## config.mk

```make
export PLATFORM = ihp-sg13g2
export DESIGN_NAME = fifo_rd_drain
export DESIGN_NICKNAME = d
export VERILOG_FILES = /design/src/rtl/fifo_pkg.sv /design/src/rtl/rd_skid_buf.sv /design/src/rtl/fifo_rd_drain.sv
export SDC_FILE = /design/constraint.sdc
export NUM_CORES = 1
export LEC_CHECK = 0
export ABC_CLOCK_PERIOD_IN_PS = 1800
export BUFFER_PORTS_ARGS = -buffer_cell sg13g2_buf_2
export CORE_MARGIN = 30
export CORE_UTILIZATION = 60
export CTS_BUF_LIST = sg13g2_buf_8
export DETAILED_ROUTE_END_ITERATION = 12
export GPL_TIMING_DRIVEN = 0
export PLACE_DENSITY = 0.83
export SYNTH_ARGS = -nofsm -noshare
export SYNTH_HDL_FRONTEND = slang
export SYNTH_HIERARCHICAL = 1
export SYNTH_SLANG_ARGS = --single-unit
```

## constraint.sdc

```tcl
create_clock -name r_clk -period 1.8 [get_ports r_clk]
set_input_delay 0.27 -clock r_clk [delete_from_list [all_inputs] [get_ports r_clk]]
set_output_delay 0.27 -clock r_clk [all_outputs]
set_load 0.05 [all_outputs]
```

## src/rtl/fifo_pkg.sv

```systemverilog
// Shared constants, FSM encoding and helpers for the FIFO read-drain block.
package fifo_pkg;

  localparam int DATA_W_DEF = 8;
  localparam int CNT_W      = 9;

  typedef enum logic [1:0] {
    ST_IDLE  = 2'd0,
    ST_DRAIN = 2'd1,
    ST_DONE  = 2'd2
  } state_e;

  // A burst length of zero encodes a full 256-byte burst.
  function automatic logic [CNT_W-1:0] burst_target(input logic [7:0] len);
    return (len == 8'd0) ? 9'd256 : {1'b0, len};
  endfunction

endpackage

```

## src/rtl/rd_skid_buf.sv

```systemverilog
// Two-entry in-order buffer catching FIFO read data; the head entry is always slot0.
module rd_skid_buf
  import fifo_pkg::*;
#(
  parameter int DATA_W = DATA_W_DEF
) (
  input  logic              r_clk,
  input  logic              r_rst,
  input  logic              push,
  input  logic [DATA_W-1:0] push_data,
  input  logic              pop,
  output logic [1:0]        occ,
  output logic [DATA_W-1:0] head_data
);

  logic [1:0]        occ_q, occ_d;
  logic [DATA_W-1:0] slot0_q, slot0_d;
  logic [DATA_W-1:0] slot1_q, slot1_d;
  logic              push_ok, pop_ok;

  assign pop_ok  = pop && (occ_q != 2'd0);
  assign push_ok = push && ((occ_q != 2'd2) || pop_ok);

  always_comb begin
    // NOTE: every next-state value gets a default first so no path leaves it unassigned (no latch).
    occ_d   = occ_q;
    slot0_d = slot0_q;
    slot1_d = slot1_q;
    case ({push_ok, pop_ok})
      2'b10: begin
        if (occ_q == 2'd0) slot0_d = push_data;
        else               slot1_d = push_data;
        occ_d = occ_q + 2'd1;
      end
      2'b01: begin
        slot0_d = slot1_q;
        occ_d   = occ_q - 2'd1;
      end
      2'b11: begin
        if (occ_q == 2'd2) begin
          slot0_d = slot1_q;
          slot1_d = push_data;
        end else begin
          slot0_d = push_data;
        end
      end
      default: ;
    endcase
  end

  // NOTE: state updates use non-blocking assignments so every flop samples pre-edge values.
  always_ff @(posedge r_clk) begin
    if (r_rst) begin
      occ_q   <= 2'd0;
      // NOTE: data slots are reset as well, so head_data (and m_data) read 0 after reset.
      slot0_q <= '0;
      slot1_q <= '0;
    end else begin
      occ_q   <= occ_d;
      slot0_q <= slot0_d;
      slot1_q <= slot1_d;
    end
  end

  assign occ       = occ_q;
  assign head_data = slot0_q;

endmodule

```

## src/rtl/fifo_rd_drain.sv

```systemverilog
// Drains a burst of bytes from a FIFO read port onto a valid/ready stream with m_last and done.
module fifo_rd_drain
  import fifo_pkg::*;
#(
  parameter int DATA_W = DATA_W_DEF
) (
  input  logic              r_clk,
  input  logic              r_rst,
  input  logic              start,
  input  logic [7:0]        burst_len,
  input  logic              fifo_empty,
  output logic              fifo_r_en,
  input  logic [DATA_W-1:0] fifo_rdata,
  output logic              m_valid,
  input  logic              m_ready,
  output logic [DATA_W-1:0] m_data,
  output logic              m_last,
  output logic              busy,
  output logic              done
);

  state_e           state_q, state_d;
  logic [CNT_W-1:0] target_q, target_d;
  logic [CNT_W-1:0] issued_q, issued_d;
  logic [CNT_W-1:0] deliv_q, deliv_d;
  logic             inflight_q;
  logic [1:0]       occ;
  logic             pop;
  logic [2:0]       fill;

  assign pop     = m_valid && m_ready;
  assign m_valid = (occ != 2'd0);
  assign m_last  = m_valid && (deliv_q == target_q - 9'd1);
  // Entries held or landing next cycle, minus the one leaving now; reads stop when the buffer would overflow.
  assign fill    = {1'b0, occ} + {2'b00, inflight_q} - {2'b00, pop};

  always_comb begin
    state_d   = state_q;
    target_d  = target_q;
    issued_d  = issued_q;
    deliv_d   = deliv_q;
    fifo_r_en = 1'b0;
    busy      = 1'b0;
    done      = 1'b0;
    case (state_q)
      ST_IDLE: begin
        if (start) begin
          state_d  = ST_DRAIN;
          target_d = burst_target(burst_len);
          issued_d = '0;
          deliv_d  = '0;
        end
      end
      ST_DRAIN: begin
        busy      = 1'b1;
        fifo_r_en = !fifo_empty && (issued_q < target_q) && (fill < 3'd2);
        if (fifo_r_en) issued_d = issued_q + 9'd1;
        if (pop) begin
          deliv_d = deliv_q + 9'd1;
          if (m_last) state_d = ST_DONE;
        end
      end
      ST_DONE: begin
        busy    = 1'b1;
        done    = 1'b1;
        state_d = ST_IDLE;
      end
      default: state_d = ST_IDLE;
    endcase
  end

  always_ff @(posedge r_clk) begin
    if (r_rst) begin
      state_q    <= ST_IDLE;
      target_q   <= '0;
      issued_q   <= '0;
      deliv_q    <= '0;
      inflight_q <= 1'b0;
    end else begin
      state_q    <= state_d;
      target_q   <= target_d;
      issued_q   <= issued_d;
      deliv_q    <= deliv_d;
      inflight_q <= fifo_r_en;
    end
  end

  rd_skid_buf #(.DATA_W(DATA_W)) u_skid (
    .r_clk     (r_clk),
    .r_rst     (r_rst),
    .push      (inflight_q),
    .push_data (fifo_rdata),
    .pop       (pop),
    .occ       (occ),
    .head_data (m_data)
  );

endmodule
```

# Word level (Yosys, flattened, before mapping)

Index checks and enable logic that the tools add are counted.

Add/sub/neg operators: 7
Magnitude comparators: 2
Equality and inequality tests: 15
Mux-type cells: 20
Reductions and logical operators: 23

Operators with widths:

| cell                                                | count |
|---|---|
| 2-to-1 mux 9 bit                                    | 4 |
| one-hot mux 9 bit (2 select lines)                  | 2 |
| 2-to-1 mux 8 bit                                    | 4 |
| one-hot mux 8 bit (3 select lines)                  | 1 |
| adder 9 x 1 -> 9 bit, second input constant         | 2 |
| one-hot mux 8 bit (2 select lines)                  | 1 |
| != test 2 bit, second input constant                | 6 |
| AND reduction 3 bit                                 | 4 |
| equality test 9 bit                                 | 1 |
| < comparator 9 bit                                  | 1 |
| subtractor 9 x 1 -> 9 bit, second input constant    | 1 |
| equality test 2 bit, second input constant          | 4 |
| logical NOT 8 bit                                   | 1 |
| one-hot mux 2 bit (2 select lines)                  | 2 |
| nonzero test 2 bit                                  | 4 |
| logical AND 1 bit                                   | 6 |
| 2-to-1 mux 2 bit                                    | 3 |
| equality test 2 x 1 -> 1 bit, second input constant | 2 |
| logical NOT 2 bit                                   | 2 |
| != test 2 x 1 -> 1 bit, second input constant       | 2 |
| AND reduction 2 bit                                 | 2 |
| adder 2 x 1 -> 3 bit                                | 1 |
| < comparator 3 x 2 -> 1 bit, second input constant  | 1 |
| 2-to-1 mux 1 bit                                    | 3 |
| 7 further kinds                                     | 7 |

Register bits: 48
Input port bits: 21
Word-level logic and storage cells: 75

# Depth between registers and ports, before layout

Gate-level depths: netlist of the first run.

Depth after elaboration: 8
Depth in mapped cells: 8

# Hierarchy

Netlist of the first run, hierarchy kept.

Modules (own cells, without submodules):

| module        | instances | cells each | area an instance (sq um) | sequential area each (sq um) |
|---|---|---|---|---|
| fifo_rd_drain | 1         | 228        | 3454.4                   | 1469.7 |
| rd_skid_buf   | 1         | 104        | 1810.8                   | 881.8 |

# Worst setup path after synthesis of the first run

Ideal clock, no wire load.

Kind: reg-to-output
Start point: register target_q[1]
End point: output port m_last
Arrival: 1.153 ns
Required time: 1.530 ns
Slack: 0.377 ns
Cell stages (with the launch flop): 6
Buffers on the path: 0
Path through: dfrbpq_1 -> or4_1 -> nor4_1 -> mux2_1 -> nor3_1 -> and3_1

Longest elaborated chain between the ends: 3

RTL lines:

| what                      | line                | source |
|---|---|---|
| start: declaration        | fifo_rd_drain.sv:23 | `logic [CNT_W-1:0] target_q, target_d;` |
| start signal: assignment  | fifo_rd_drain.sv:81 | `target_q <= target_d;` |
| subtractor 9 x 1 -> 9 bit | fifo_rd_drain.sv:33 | `assign m_last = m_valid && (deliv_q == target_q - 9'd1);` |
| equality test 9 bit       | fifo_rd_drain.sv:33 |  |
| logical AND 1 bit         | fifo_rd_drain.sv:33 |  |
| end: declaration          | fifo_rd_drain.sv:17 | `output logic m_last,` |

Every way passes these cells.

# Final worst setup path of the first run

Start point: register target_q[0]
End point: output port m_last

Same word-level chain as after synthesis.

==> metrics.txt, run 1 <==
# TYPE chip_impl_metric gauge
chip_impl_info{name="outcome",value="completed"} 1
chip_impl_metric{name="io_pins",unit=""} 34
chip_impl_metric{name="cts_max_level",unit=""} 3
chip_impl_metric{name="power.internal",unit="uW"} 1930
chip_impl_info{name="layout_common_cells",value="48 x sg13g2_dfrbpq_1, 48 x sg13g2_tiehi, 46 x sg13g2_nand2_1"} 1
chip_impl_metric{name="post-synth-top-area-fraction",unit=""} 0.447
chip_impl_metric{name="pins_over_their_fanout_limit",unit=""} 0
chip_impl_info{name="cell_type_contributing_the_most_total_cell_area_after_synthesis",value="sg13g2_dfrbpq_1"} 1
chip_impl_metric{name="power.net_switching",unit="uW"} 388
chip_impl_metric{name="timing.final.hold_violations",unit=""} 0
chip_impl_metric{name="post_route_cells_drive_above_1_share",unit=""} 0.168
chip_impl_metric{name="die-height",unit="um"} 154
chip_impl_metric{name="final-max-slew-violation-count",unit=""} 0
chip_impl_metric{name="fin_tns_setup",unit="ps"} 0
chip_impl_metric{name="synth.yosys.warnings",unit=""} 4
chip_impl_metric{name="postSynthCellCount",unit=""} 332
chip_impl_metric{name="worstMarginPinSlew",unit="ps"} 293
chip_impl_metric{name="ant_diodes",unit=""} 0
chip_impl_metric{name="timing.final.crit_period",unit="ps"} 1750
chip_impl_metric{name="post_synth_mux_area_share",unit=""} 0.0324
chip_impl_metric{name="cellPowerDensity",unit="mW/mm^2"} 371
chip_impl_metric{name="hpwlAfterDp",unit="um"} 7640
chip_impl_info{name="nature_of_the_critical_path_startpoint",value="flop"} 1
chip_impl_metric{name="slowest_delay",unit="ps"} 280
chip_impl_metric{name="required_time_of_the_worst_setup_path",unit="ps"} 1530
chip_impl_metric{name="worst_ep_arrival_time",unit="ps"} 1480
chip_impl_metric{name="clk_pin_slew",unit="ps"} 30
chip_impl_info{name="crit_path_top_delay_cell",value="sg13g2_or4_1"} 1
chip_impl_metric{name="globalRouteTotalUtil",unit=""} 0.0565
chip_impl_metric{name="relative_slew_slack",unit=""} 0.883
chip_impl_info{name="timing.critical_path.to_type",value="output pin"} 1
chip_impl_metric{name="detail_route.iter0.violations",unit=""} 153
chip_impl_metric{name="leakagePower",unit="uW"} 0.171
chip_impl_metric{name="layout-area-overhead-vs-synth",unit="%"} 18.9
chip_impl_metric{name="tritonroute_pass_1_iters",unit=""} 6
chip_impl_metric{name="clk_path_buf_depth",unit=""} 2
chip_impl_metric{name="netlist_area",unit="sq mm"} 0.00527
chip_impl_metric{name="vias",unit=""} 2489
chip_impl_metric{name="drt.antenna.violating_nets",unit=""} 0
chip_impl_metric{name="synth_sequential_area_ratio",unit=""} 0.447
chip_impl_metric{name="antenna_violations_before_repair",unit=""} 0
chip_impl_metric{name="min_period_over_period",unit=""} 0.971
chip_impl_info{name="worst_hold_path_class",value="input pin to flop"} 1
chip_impl_metric{name="synth_simple_gate_area_frac",unit=""} 0.300
chip_impl_info{name="crit_family",value="simple AND/OR/NAND/NOR gates"} 1
chip_impl_metric{name="design.final.nets",unit=""} 458
chip_impl_metric{name="grt_pass1_vias",unit=""} 2481
chip_impl_metric{name="port-buffer-count",unit=""} 33
chip_impl_metric{name="synth.avg_cell_area",unit="sq um"} 15.9
chip_impl_metric{name="die_area",unit="sq mm"} 0.0236
chip_impl_metric{name="clock_latency",unit="ps"} 170
chip_impl_metric{name="detail_route.vias_per_cell",unit=""} 5.72
chip_impl_metric{name="core_area",unit="sq mm"} 0.00845
chip_impl_metric{name="worstPathBufferInverterCount",unit=""} 1
chip_impl_metric{name="postPlaceCellArea",unit="sq mm"} 0.00599
chip_impl_metric{name="synth-compound-area-share",unit=""} 0.121
chip_impl_metric{name="clock_sink_count",unit=""} 48
chip_impl_metric{name="share_clk_of_total_power",unit=""} 0.265
chip_impl_metric{name="vdd_ir_drop_max",unit="mV"} 4.96
chip_impl_metric{name="die_w",unit="um"} 154
chip_impl_metric{name="finClkSkew",unit="ps"} 3.70
chip_impl_metric{name="switching_share",unit=""} 0.167
chip_impl_metric{name="wl_per_cell",unit="um"} 22.7
chip_impl_metric{name="place.gp.congestion",unit=""} 0.490
chip_impl_metric{name="layout.cell_area.non_filler",unit="sq mm"} 0.00626
chip_impl_metric{name="cts-buffers-inserted",unit=""} 9
chip_impl_info{name="synth_top_area_cells",value="sg13g2_dfrbpq_1 45%, sg13g2_nand2_1 6.3%, sg13g2_a21oi_1 4.8%, sg13g2_a221oi_1 3.3%, sg13g2_nor2_1 3.3%"} 1
chip_impl_metric{name="synth_seq_cells",unit=""} 48
chip_impl_metric{name="quantity_of_hold_fixing_buffers_added_after_cts",unit=""} 0
chip_impl_metric{name="dpl_worst_slack",unit="ps"} -38.5
chip_impl_metric{name="grt_pass1_wl",unit="um"} 15400
chip_impl_metric{name="synth_xor_xnor_area_share",unit=""} 0.0441
chip_impl_metric{name="fin_ws",unit="ps"} 52.0
chip_impl_metric{name="timing.final.setup_violations",unit=""} 0
chip_impl_info{name="timing.critical_path.cells",value="or4_1, nor4_2, mux2_1, nor3_1, and3_1, buf_2"} 1
chip_impl_info{name="cts-root-buf",value="sg13g2_buf_8"} 1
chip_impl_metric{name="timing.critical_path.fanout_max",unit=""} 7
chip_impl_metric{name="layout.cells.non_filler",unit=""} 435
chip_impl_metric{name="final_core_utilization",unit=""} 0.741
chip_impl_info{name="cts_tree",value="built"} 1
chip_impl_metric{name="initial_cell_density_of_the_core",unit=""} 0.623
chip_impl_metric{name="detail_route.wirelength",unit="um"} 9870
chip_impl_metric{name="n_tap_cell",unit=""} 0
chip_impl_metric{name="std_cell_rows",unit=""} 24
chip_impl_metric{name="comb_power_share",unit=""} 0.092
chip_impl_metric{name="grt_start_max_net_pins",unit=""} 9
chip_impl_metric{name="power.sequential.fraction",unit=""} 0.643
chip_impl_info{name="synth_comb_area_leader",value="simple AND/OR/NAND/NOR gates"} 1
chip_impl_metric{name="synth.lib_cells_used.distinct",unit=""} 38
chip_impl_metric{name="grt_remaining_overflow",unit=""} 0
chip_impl_metric{name="detail_route.drc_violations",unit=""} 0
chip_impl_info{name="critPathKind",value="flop to output pin"} 1
chip_impl_metric{name="max_freq",unit="GHz"} 0.572
chip_impl_metric{name="max_cap_viol_count",unit=""} 0
chip_impl_metric{name="placedCellCount",unit=""} 424
synth_stat cells, drive strengths merged:
| library cell | count |
|---|---|
| dfrbpq | 48 |
| nand2 | 46 |
| a21oi | 29 |
| nor2 | 25 |
| nor2b | 20 |
| nand2b | 18 |
| nor3 | 16 |
| buf | 13 |
| inv | 13 |
| a221oi | 12 |
| nand3 | 12 |
| nand4 | 10 |
| mux2 | 9 |
| xor2 | 9 |
| o21ai | 7 |
| xnor2 | 7 |
| a22oi | 6 |
| a21o | 5 |
| and2 | 5 |
| nand3b | 5 |
| or2 | 5 |
| nor4 | 4 |
| and3 | 2 |
| and4 | 2 |
| tiehi | 2 |
| or3 | 1 |
| or4 | 1 |
sequential cells by signal, indices dropped and copies added (netlist names):
| signal | flops |
|---|---|
| state_q | 2 |
| u_skid/occ | 2 |
| deliv_q | 9 |
| target_q | 9 |
| u_skid/slot1_q | 8 |
| issued_q | 9 |
| u_skid/head_data | 8 |
| inflight_q | 1 |
power groups by stage:
stage	Combinational [uW]	Sequential (uW)	Clock, uW
2_1_floorplan	131	1510	0
3_3_place_gp	191	1500	0
3_5_place_dp	203	1500	0
4_1_cts	207	1490	630
5_1_grt	232	1490	666
6_report	214	1490	615
through the flow:
| stage | hold WS [ps] | total power, uW |
|---|---|---|
| after global placement | 281 | 1690 |
| after CTS | 264 | 2330 |
| final | 275 | 2320 |
| after floorplan | 271 | 1640 |
| after global routing | 265 | 2390 |
| after detailed placement | 287 | 1710 |
path summary, 6_finish.rpt:
kind / start / endpoint / slack [ps] / cells after the start
worst max-delay path: target_q[0] / m_last / 50 / 6
worst min-delay path: burst_len[6] / target_q[6] / 270 / 3
worst max register to register: state_q[0] / issued_q[3] / 240 / 11
worst min register to register: u_skid/slot1_q[3] / u_skid/slot1_q[3] / 290 / 2
layout make-up:
| class | count | area [sq um] |
|---|---|---|
| fillers | 381 | 2190 |
| plain buffers | 13 | 200 |
| inverters | 13 | 83.5 |
| flip-flops and latches | 48 | 2350 |
| repair buffers | 48 | 439 |
| clock buffers | 9 | 212 |
| multi-input cells | 256 | 2630 |
| tie cells | 48 | 348 |
kinds of logic after synthesis:
kind of cell           Yosys count
AO/OA/AOI/OAI                   59
flip-flops                      48
XOR/XNOR                        16
multiplexers                     9
other                            2
buffers and inverters           26
AND/OR/NAND/NOR                172
worst reg2reg max path: stages, from the launching register on:
cell	delay [ps]
sg13g2_dfrbpq_1	210
sg13g2_buf_16	90
sg13g2_buf_2	120
sg13g2_nor2b_2	160
sg13g2_buf_8	110
sg13g2_nand4_1	120
sg13g2_a21o_1	160
sg13g2_buf_8	80
sg13g2_buf_4	100
sg13g2_inv_8	40
sg13g2_nand3b_1	80
sg13g2_a221oi_1	150
repair_timing:
item                                    CTS  global route
gates resized for setup                   5             3
endpoints found under the setup margin    4             2
setup buffers                             1             1
routing by layer:
layer / up-vias / GRT usage / wire length, um
Metal1: 1354 / - / -
Metal2: 1086 / 0.147 / 5590
Metal3: 49 / 0.0855 / 4070
Metal4: 0 / 0 / 215
Metal5: - / 0 / 0
Power figures use the tool's default switching activity.
==> run 2: changes to the inputs <==
--- a/config.mk
+++ b/config.mk
@@ -10,10 +10,10 @@
 export CORE_MARGIN = 30
 export CORE_UTILIZATION = 60
 export CTS_BUF_LIST = sg13g2_buf_8
+export CTS_CLUSTER_DIAMETER = 200
 export DETAILED_ROUTE_END_ITERATION = 12
 export GPL_TIMING_DRIVEN = 0
 export PLACE_DENSITY = 0.83
 export SYNTH_ARGS = -nofsm -noshare
 export SYNTH_HDL_FRONTEND = slang
-export SYNTH_HIERARCHICAL = 1
 export SYNTH_SLANG_ARGS = --single-unit
==> run 2 against run 1 <==
Against the previous run:
- via count rose by 2.5%
- fmax up 3.7%
- non-clock buffer count up 2
- clock power increased by 2%
- cell count up 3.4%
- critical endpoint is now fifo_r_en
- largest power group unchanged
==> metrics.txt, run 2 <==
# TYPE chip_impl_metric gauge
chip_impl_info{name="outcome",value="completed"} 1
chip_impl_info{name="worst_hold_path_class",value="input pin to flop"} 1
chip_impl_metric{name="synth_sequential_area_ratio",unit=""} 0.448
chip_impl_info{name="cts-root-buf",value="sg13g2_buf_8"} 1
chip_impl_metric{name="std_cell_rows",unit=""} 24
chip_impl_metric{name="timing.final.crit_period",unit="ps"} 1690
chip_impl_metric{name="totalPowerFinal",unit="uW"} 2340
chip_impl_metric{name="post-synth-top-area-fraction",unit=""} 0.448
chip_impl_metric{name="clk_path_buf_depth",unit=""} 2
chip_impl_metric{name="clk_pin_slew",unit="ps"} 30
chip_impl_metric{name="final-max-slew-violation-count",unit=""} 0
chip_impl_info{name="min_from",value="fifo_rdata[7]"} 1
chip_impl_info{name="yosys.cell_count.top_type",value="sg13g2_dfrbpq_1"} 1
chip_impl_metric{name="n_tap_cell",unit=""} 0
chip_impl_metric{name="required_time_of_the_worst_setup_path",unit="ps"} 1530
chip_impl_info{name="cts_tree",value="built"} 1
chip_impl_metric{name="timing.final.setup_violations",unit=""} 0
chip_impl_info{name="layout_top_registers",value="deliv_q: 9 flops, issued_q: 9 flops, target_q: 9 flops"} 1
chip_impl_info{name="mostFrequentLayoutCell",value="sg13g2_tiehi"} 1
chip_impl_info{name="synthTopCellsByCount",value="48 x sg13g2_dfrbpq_1, 46 x sg13g2_nand2_1, 45 x sg13g2_nor2_1, 30 x sg13g2_a21oi_1, 18 x sg13g2_nor2b_1"} 1
chip_impl_metric{name="timing.final.hold_violations",unit=""} 0
chip_impl_metric{name="wl_per_cell",unit="um"} 22.0
chip_impl_metric{name="postSynthCellCount",unit=""} 346
chip_impl_info{name="min_to",value="u_skid.slot1_q[7]"} 1
chip_impl_metric{name="reg2regPathDepth",unit=""} 12
chip_impl_info{name="cell_type_contributing_the_most_total_cell_area_after_synthesis",value="sg13g2_dfrbpq_1"} 1
chip_impl_metric{name="pins_over_their_fanout_limit",unit=""} 0
chip_impl_metric{name="grt_start_max_net_pins",unit=""} 9
chip_impl_metric{name="fin_ws",unit="ps"} 115
chip_impl_metric{name="drt.antenna.violating_nets",unit=""} 0
chip_impl_metric{name="globalRouteTotalUtil",unit=""} 0.0564
chip_impl_metric{name="detail_route.drc_violations",unit=""} 0
chip_impl_metric{name="leakagePower",unit="uW"} 0.167
chip_impl_metric{name="hpwlAfterDp",unit="um"} 7940
chip_impl_metric{name="dpl_worst_slack",unit="ps"} -262
chip_impl_metric{name="finClkSkew",unit="ps"} 4.32
chip_impl_info{name="layout_common_cells",value="48 x sg13g2_tiehi, 47 x sg13g2_dfrbpq_1, 46 x sg13g2_nand2_1"} 1
chip_impl_metric{name="layout-area-overhead-vs-synth",unit="%"} 18.6
chip_impl_metric{name="ant_diodes",unit=""} 0
chip_impl_metric{name="synth.avg_cell_area",unit="sq um"} 15.2
chip_impl_metric{name="antenna_violations_before_repair",unit=""} 0
chip_impl_metric{name="worstMarginPinSlew",unit="ps"} 360
chip_impl_info{name="nature_of_the_critical_path_startpoint",value="flop"} 1
chip_impl_metric{name="die-height",unit="um"} 154
chip_impl_info{name="r2r_end",value="issued_q[3]"} 1
chip_impl_metric{name="grt_pass1_vias",unit=""} 2403
chip_impl_metric{name="synth.lib_cells_used.distinct",unit=""} 34
chip_impl_metric{name="max_cap_viol_count",unit=""} 0
chip_impl_metric{name="hold_depth",unit=""} 3
chip_impl_metric{name="max_freq",unit="GHz"} 0.593
chip_impl_info{name="timing.critical_path.to_type",value="output pin"} 1
chip_impl_metric{name="place.gp.congestion",unit=""} 0.479
chip_impl_metric{name="detail_route.wirelength",unit="um"} 9900
chip_impl_metric{name="design.final.nets",unit=""} 473
chip_impl_metric{name="core_area",unit="sq mm"} 0.00845
chip_impl_metric{name="clock_sink_count",unit=""} 48
chip_impl_metric{name="detail_route.vias_per_cell",unit=""} 5.67
chip_impl_metric{name="post_route_cells_drive_above_1_share",unit=""} 0.118
chip_impl_metric{name="detail_route.iter0.violations",unit=""} 124
chip_impl_metric{name="vias",unit=""} 2552
chip_impl_metric{name="synth.yosys.warnings",unit=""} 1
chip_impl_metric{name="cts-buffers-inserted",unit=""} 9
chip_impl_metric{name="port-buffer-count",unit=""} 33
chip_impl_metric{name="relative_slew_slack",unit=""} 0.856
chip_impl_metric{name="timing.reg2reg.setup_slack",unit="ps"} 140
chip_impl_metric{name="grt_remaining_overflow",unit=""} 0
chip_impl_metric{name="synth_seq_cells",unit=""} 48
chip_impl_info{name="critPathKind",value="flop to output pin"} 1
chip_impl_info{name="synth_ff_type",value="sg13g2_dfrbpq_1"} 1
chip_impl_metric{name="min_period_over_period",unit=""} 0.936
chip_impl_info{name="regToRegStartpoint",value="u_skid.occ[1]"} 1
chip_impl_metric{name="netlist_area",unit="sq mm"} 0.00525
chip_impl_metric{name="die_w",unit="um"} 154
chip_impl_metric{name="worst_ep_arrival_time",unit="ps"} 1420
chip_impl_metric{name="initial_cell_density_of_the_core",unit=""} 0.621
chip_impl_metric{name="clock_latency",unit="ps"} 170
chip_impl_info{name="grt_setup_unrepaired",value="no"} 1
chip_impl_metric{name="grt_pass1_wl",unit="um"} 15200
chip_impl_metric{name="cts_max_level",unit=""} 3
chip_impl_metric{name="vdd_ir_drop_max",unit="mV"} 4.69
chip_impl_info{name="synth_top_area_cells",value="sg13g2_dfrbpq_1 45%, sg13g2_nand2_1 6.4%, sg13g2_nor2_1 6.2%, sg13g2_a21oi_1 5.2%, sg13g2_mux2_1 4.8%"} 1
chip_impl_metric{name="die_area",unit="sq mm"} 0.0236
chip_impl_metric{name="cellPowerDensity",unit="mW/mm^2"} 376
chip_impl_metric{name="io_pins",unit=""} 34
chip_impl_metric{name="tritonroute_pass_1_iters",unit=""} 4
chip_impl_metric{name="timing.critical_path.fanout_max",unit=""} 8
-- run 2: power breakdown --
part	switching, uW	total, uW	internal (uW)
clock network	258	625	367
logic	132	221	88.7
registers	17.2	1490	1480
-- run 2: timing repair --
| item | CTS | global route |
|---|---|---|
| pin swaps | 1 | 1 |
| setup buffers | 4 | 1 |
| endpoints found under the setup margin | 10 | 5 |
| hold buffers | 0 | 0 |
| resized for setup | 3 | 2 |
-- run 2: routing by layer --
metal   share of wire  vias to the layer above  routed length (um)  GRT usage
Metal1              -                     1376                   -          -
Metal2           0.52                     1105                5130      0.139
Metal3           0.43                       64                4250     0.0917
Metal4          0.044                        7                 439          0
Metal5         0.0086                        -                  85          0
-- run 2: stage by stage --
step | setup TNS, ps | instance area, sq um | instances | hold slack, ps | utilization
3_3_place_gp | 0 | 5890 | 426 | 287 | 0.697
2_1_floorplan | 0 | 5590 | 393 | 277 | -
5_1_grt | 0 | 6220 | 450 | 266 | 0.737
3_5_place_dp | -1290 | 5970 | 437 | 292 | 0.706
4_1_cts | 0 | 6220 | 450 | 261 | 0.736
6_report | 0 | 6220 | 450 | 274 | 0.737
-- run 2: kinds of logic (layout without fill, tap and decap cells) --
| family | count (synthesis) | count (layout) | share of synthesized area |
|---|---|---|---|
| AO/OA/AOI/OAI | 48 | 48 | 0.0913 |
| other | 1 | 48 | 0.00138 |
| buffers and inverters | 23 | 80 | 0.0408 |
| flip-flops | 48 | 48 | 0.448 |
| XOR/XNOR | 16 | 16 | 0.0443 |
| multiplexers | 14 | 14 | 0.0484 |
| AND/OR/NAND/NOR | 196 | 196 | 0.326 |
-- run 2: worst max path at each step --
stage                        startpoint          end  slack (ps)  cells past startpoint
after floorplan             target_q[1]       m_last         400                      5
after global placement          m_ready    fifo_r_en         100                      8
after detailed placement  u_skid.occ[1]  issued_q[3]        -260                     12
after CTS                 u_skid.occ[1]  issued_q[4]           5                     13
after global routing      u_skid.occ[1]    fifo_r_en           9                     10
final                     u_skid.occ[1]    fifo_r_en         110                     10
-- run 2: final cells by class --
class,instances,area (sq um)
plain buffers,15,171
clock buffers,9,212
fillers,408,2220
inverters,8,43.5
multi-input cells,274,2670
flip-flops and latches,48,2350
tie cells,48,348
repair buffers,48,423
-- run 2: worst max-delay path: stages, from the launching register on --
cell and delay, ps:
sg13g2_dfrbpq_2 190, sg13g2_buf_16 80, sg13g2_buf_2 100, sg13g2_and2_1 80, sg13g2_a22oi_1 70, sg13g2_buf_4 110
sg13g2_buf_4 110, sg13g2_nand4_1 150, sg13g2_a21oi_2 120, sg13g2_buf_8 100, sg13g2_buf_4 120
==> run 3: changes to the inputs <==
--- a/config.mk
+++ b/config.mk
@@ -8,12 +8,12 @@
 export ABC_CLOCK_PERIOD_IN_PS = 1800
 export BUFFER_PORTS_ARGS = -buffer_cell sg13g2_buf_2
 export CORE_MARGIN = 30
-export CORE_UTILIZATION = 60
+export CORE_UTILIZATION = 40
 export CTS_BUF_LIST = sg13g2_buf_8
 export CTS_CLUSTER_DIAMETER = 200
 export DETAILED_ROUTE_END_ITERATION = 12
 export GPL_TIMING_DRIVEN = 0
-export PLACE_DENSITY = 0.83
+export REMOVE_ABC_BUFFERS = 1
 export SYNTH_ARGS = -nofsm -noshare
 export SYNTH_HDL_FRONTEND = slang
 export SYNTH_SLANG_ARGS = --single-unit
==> run 3 against run 2 <==
Against the previous run:
- sequential share of layout area increased by 0.78 points
- first-iteration DRC count is 27% higher
- utilization shrank 27 points
- die area up 29%
- combinational power is 4% lower
- clock-buffer cell count unchanged
- clock power increased by 0.8%
- critical path type unchanged
- power down 0.14%
- clock skew down 2.7 ps
- non-clock buffer count is 10 lower
- flip-flop and latch count unchanged
==> metrics.txt, run 3 (synthesized netlist as in run 2, its figures left out) <==
# TYPE chip_impl_metric gauge
chip_impl_metric{name="detail_route.drc_violations",unit=""} 0
chip_impl_metric{name="grt_remaining_overflow",unit=""} 0
chip_impl_info{name="crit_start",value="u_skid.occ[0]"} 1
chip_impl_metric{name="antenna_violations_before_repair",unit=""} 0
chip_impl_metric{name="initial_cell_density_of_the_core",unit=""} 0.405
chip_impl_metric{name="cts_max_level",unit=""} 3
chip_impl_metric{name="drt-metal2-wl",unit="um"} 5130
chip_impl_metric{name="port-buffer-count",unit=""} 33
chip_impl_metric{name="die-height",unit="um"} 175
chip_impl_metric{name="std_cell_rows",unit=""} 30
chip_impl_metric{name="place.gp.congestion",unit=""} 0.495
chip_impl_metric{name="detail_route.vias_per_cell",unit=""} 5.56
chip_impl_metric{name="timing.final.hold_violations",unit=""} 0
chip_impl_metric{name="ant_diodes",unit=""} 0
chip_impl_metric{name="timing.reg2reg.setup_slack",unit="ps"} 290
chip_impl_metric{name="timing.critical_path.fanout_max",unit=""} 8
chip_impl_info{name="critPathKind",value="flop to output pin"} 1
chip_impl_metric{name="min_period_over_period",unit=""} 0.914
chip_impl_metric{name="worstMarginPinSlew",unit="ps"} 357
chip_impl_metric{name="metal4_length",unit="um"} 134
chip_impl_metric{name="required_time_of_the_worst_setup_path",unit="ps"} 1530
chip_impl_info{name="grt_setup_unrepaired",value="no"} 1
chip_impl_metric{name="cellPowerDensity",unit="mW/mm^2"} 383
chip_impl_metric{name="grt_pass1_wl",unit="um"} 15500
chip_impl_info{name="timing.critical_path.cells",value="buf_1, nor2b_1, a22oi_1, buf_4, nand4_1, a21oi_2, buf_4, buf_4"} 1
chip_impl_metric{name="io_pins",unit=""} 34
chip_impl_metric{name="leakagePower",unit="uW"} 0.452
chip_impl_metric{name="clk_path_buf_depth",unit=""} 2
chip_impl_info{name="worst_hold_path_class",value="input pin to flop"} 1
chip_impl_metric{name="layout-area-overhead-vs-synth",unit="%"} 16.2
chip_impl_metric{name="tritonroute_pass_1_iters",unit=""} 5
chip_impl_metric{name="wl_per_cell",unit="um"} 22.0
chip_impl_metric{name="reg2regPathDepth",unit=""} 9
chip_impl_metric{name="detail_route.iter0.violations",unit=""} 158
chip_impl_info{name="timing.critical_path.to_type",value="output pin"} 1
chip_impl_metric{name="fillers",unit=""} 785
chip_impl_metric{name="max_freq",unit="GHz"} 0.608
chip_impl_metric{name="vias",unit=""} 2448
chip_impl_info{name="crit_path_top_delay_cell",value="sg13g2_dfrbpq_1"} 1
chip_impl_metric{name="relative_slew_slack",unit=""} 0.857
chip_impl_info{name="crit_family",value="buffers and inverters"} 1
chip_impl_metric{name="totalPowerFinal",unit="uW"} 2340
chip_impl_info{name="crit_path_end",value="fifo_r_en"} 1
chip_impl_metric{name="die_area",unit="sq mm"} 0.0305
chip_impl_metric{name="globalRouteTotalUtil",unit=""} 0.0436
chip_impl_metric{name="n_tap_cell",unit=""} 0
chip_impl_metric{name="timing.critical_path.depth",unit=""} 8
chip_impl_metric{name="finClkSkew",unit="ps"} 1.58
chip_impl_metric{name="timing.final.crit_period",unit="ps"} 1640
chip_impl_metric{name="worst_ep_arrival_time",unit="ps"} 1370
chip_impl_metric{name="detail_route.wirelength",unit="um"} 9680
chip_impl_metric{name="clock_sink_count",unit=""} 48
chip_impl_info{name="critPathMostFrequentCell",value="sg13g2_buf_4"} 1
chip_impl_info{name="r2r_end",value="issued_q[4]"} 1
chip_impl_metric{name="max_cap_viol_count",unit=""} 0
chip_impl_metric{name="clock_latency",unit="ps"} 170
chip_impl_info{name="regToRegStartpoint",value="u_skid.occ[0]"} 1
chip_impl_metric{name="worstPathBufferInverterCount",unit=""} 4
chip_impl_metric{name="metal3_length",unit="um"} 4420
chip_impl_metric{name="grt_start_max_net_pins",unit=""} 9
chip_impl_metric{name="design.final.nets",unit=""} 463
chip_impl_metric{name="die_w",unit="um"} 175
chip_impl_metric{name="quantity_of_hold_fixing_buffers_added_after_cts",unit=""} 0
chip_impl_metric{name="timing.final.setup_violations",unit=""} 0
chip_impl_info{name="layout_common_cells",value="48 x sg13g2_dfrbpq_1, 48 x sg13g2_tiehi, 46 x sg13g2_nand2_1"} 1
chip_impl_metric{name="slowest_delay",unit="ps"} 180
chip_impl_metric{name="final-max-slew-violation-count",unit=""} 0
chip_impl_metric{name="final_core_utilization",unit=""} 0.470
chip_impl_metric{name="cts-buffers-inserted",unit=""} 9
chip_impl_info{name="cts_tree",value="built"} 1
chip_impl_metric{name="hpwlAfterDp",unit="um"} 7630
chip_impl_info{name="outcome",value="completed"} 1
chip_impl_metric{name="core_area",unit="sq mm"} 0.0130
chip_impl_info{name="min_from",value="burst_len[1]"} 1
chip_impl_metric{name="vdd_ir_drop_max",unit="mV"} 4.07
chip_impl_metric{name="drt.antenna.violating_nets",unit=""} 0
chip_impl_metric{name="post_route_cells_drive_above_1_share",unit=""} 0.111
chip_impl_info{name="cts-root-buf",value="sg13g2_buf_8"} 1
chip_impl_metric{name="clk_pin_slew",unit="ps"} 30
chip_impl_metric{name="pins_over_their_fanout_limit",unit=""} 0
chip_impl_metric{name="fin_tns_setup",unit="ps"} 0
chip_impl_info{name="layout_top_registers",value="deliv_q: 9 flops, issued_q: 9 flops, target_q: 9 flops"} 1
chip_impl_info{name="nature_of_the_critical_path_startpoint",value="flop"} 1
chip_impl_metric{name="grt_pass1_vias",unit=""} 2478
## run 3: cell types whose count changed in the layout (fill, tap and decap cells not counted), sizes merged
cell and change:
buf -10
## run 3: per-stage QoR
stage                     hold WS [ps]  cells  worst slack [ps]  instance area, sq um
after floorplan                    271    378              88.1                  5420
after global placement             285    411              -316                  5720
after detailed placement           294    427              -262                  5830
after CTS                          261    438              13.8                  6070
after global routing               263    440              19.2                  6090
final                              270    440               155                  6090
## run 3: how the worst min path moves through the flow
stage	to	slack, ps	cells past startpoint
final	target_q[1]	270	3
after global routing	u_skid.slot1_q[1]	260	3
after CTS	target_q[5]	260	3
after detailed placement	u_skid.slot1_q[4]	290	2
after global placement	u_skid.slot1_q[2]	290	2
after floorplan	u_skid.slot1_q[0]	270	2
## run 3: final cells by class
class | instances | area, sq um | share of cell area
Clock buffer | 9 | 212 | 0.0348
Sequential cell | 48 | 2350 | 0.386
Multi-Input combinational cell | 274 | 2670 | 0.439
Tie cell | 48 | 348 | 0.0572
Inverter | 8 | 43.5 | 0.00715
Timing Repair Buffer | 53 | 464 | 0.0762
## run 3: worst min-delay path: stages
cell,delay (ps)
sg13g2_buf_2,60
sg13g2_nand2_1,30
sg13g2_a21oi_1,50
## run 3: layer usage
layer / vias to the layer above / global-route usage / part of all wire
Metal1: 1362 / - / -
Metal2: 1060 / 0.106 / 0.53
Metal3: 24 / 0.0720 / 0.46
Metal4: 2 / 0 / 0.014
Metal5: - / 0 / 0.00031
## run 3: what timing repair did
action	in CTS	in global routing
endpoints found under the setup margin	6	1
setup buffers	2	2
pin swaps	1	1
gates resized for setup	4	1
## run 3: report_power, final
| part | switching (uW) | internal [uW] | total, uW |
|---|---|---|---|
| logic | 127 | 85.1 | 213 |
| clock network | 263 | 367 | 630 |
| registers | 17.3 | 1480 | 1490 |
| total | 408 | 1930 | 2340 |
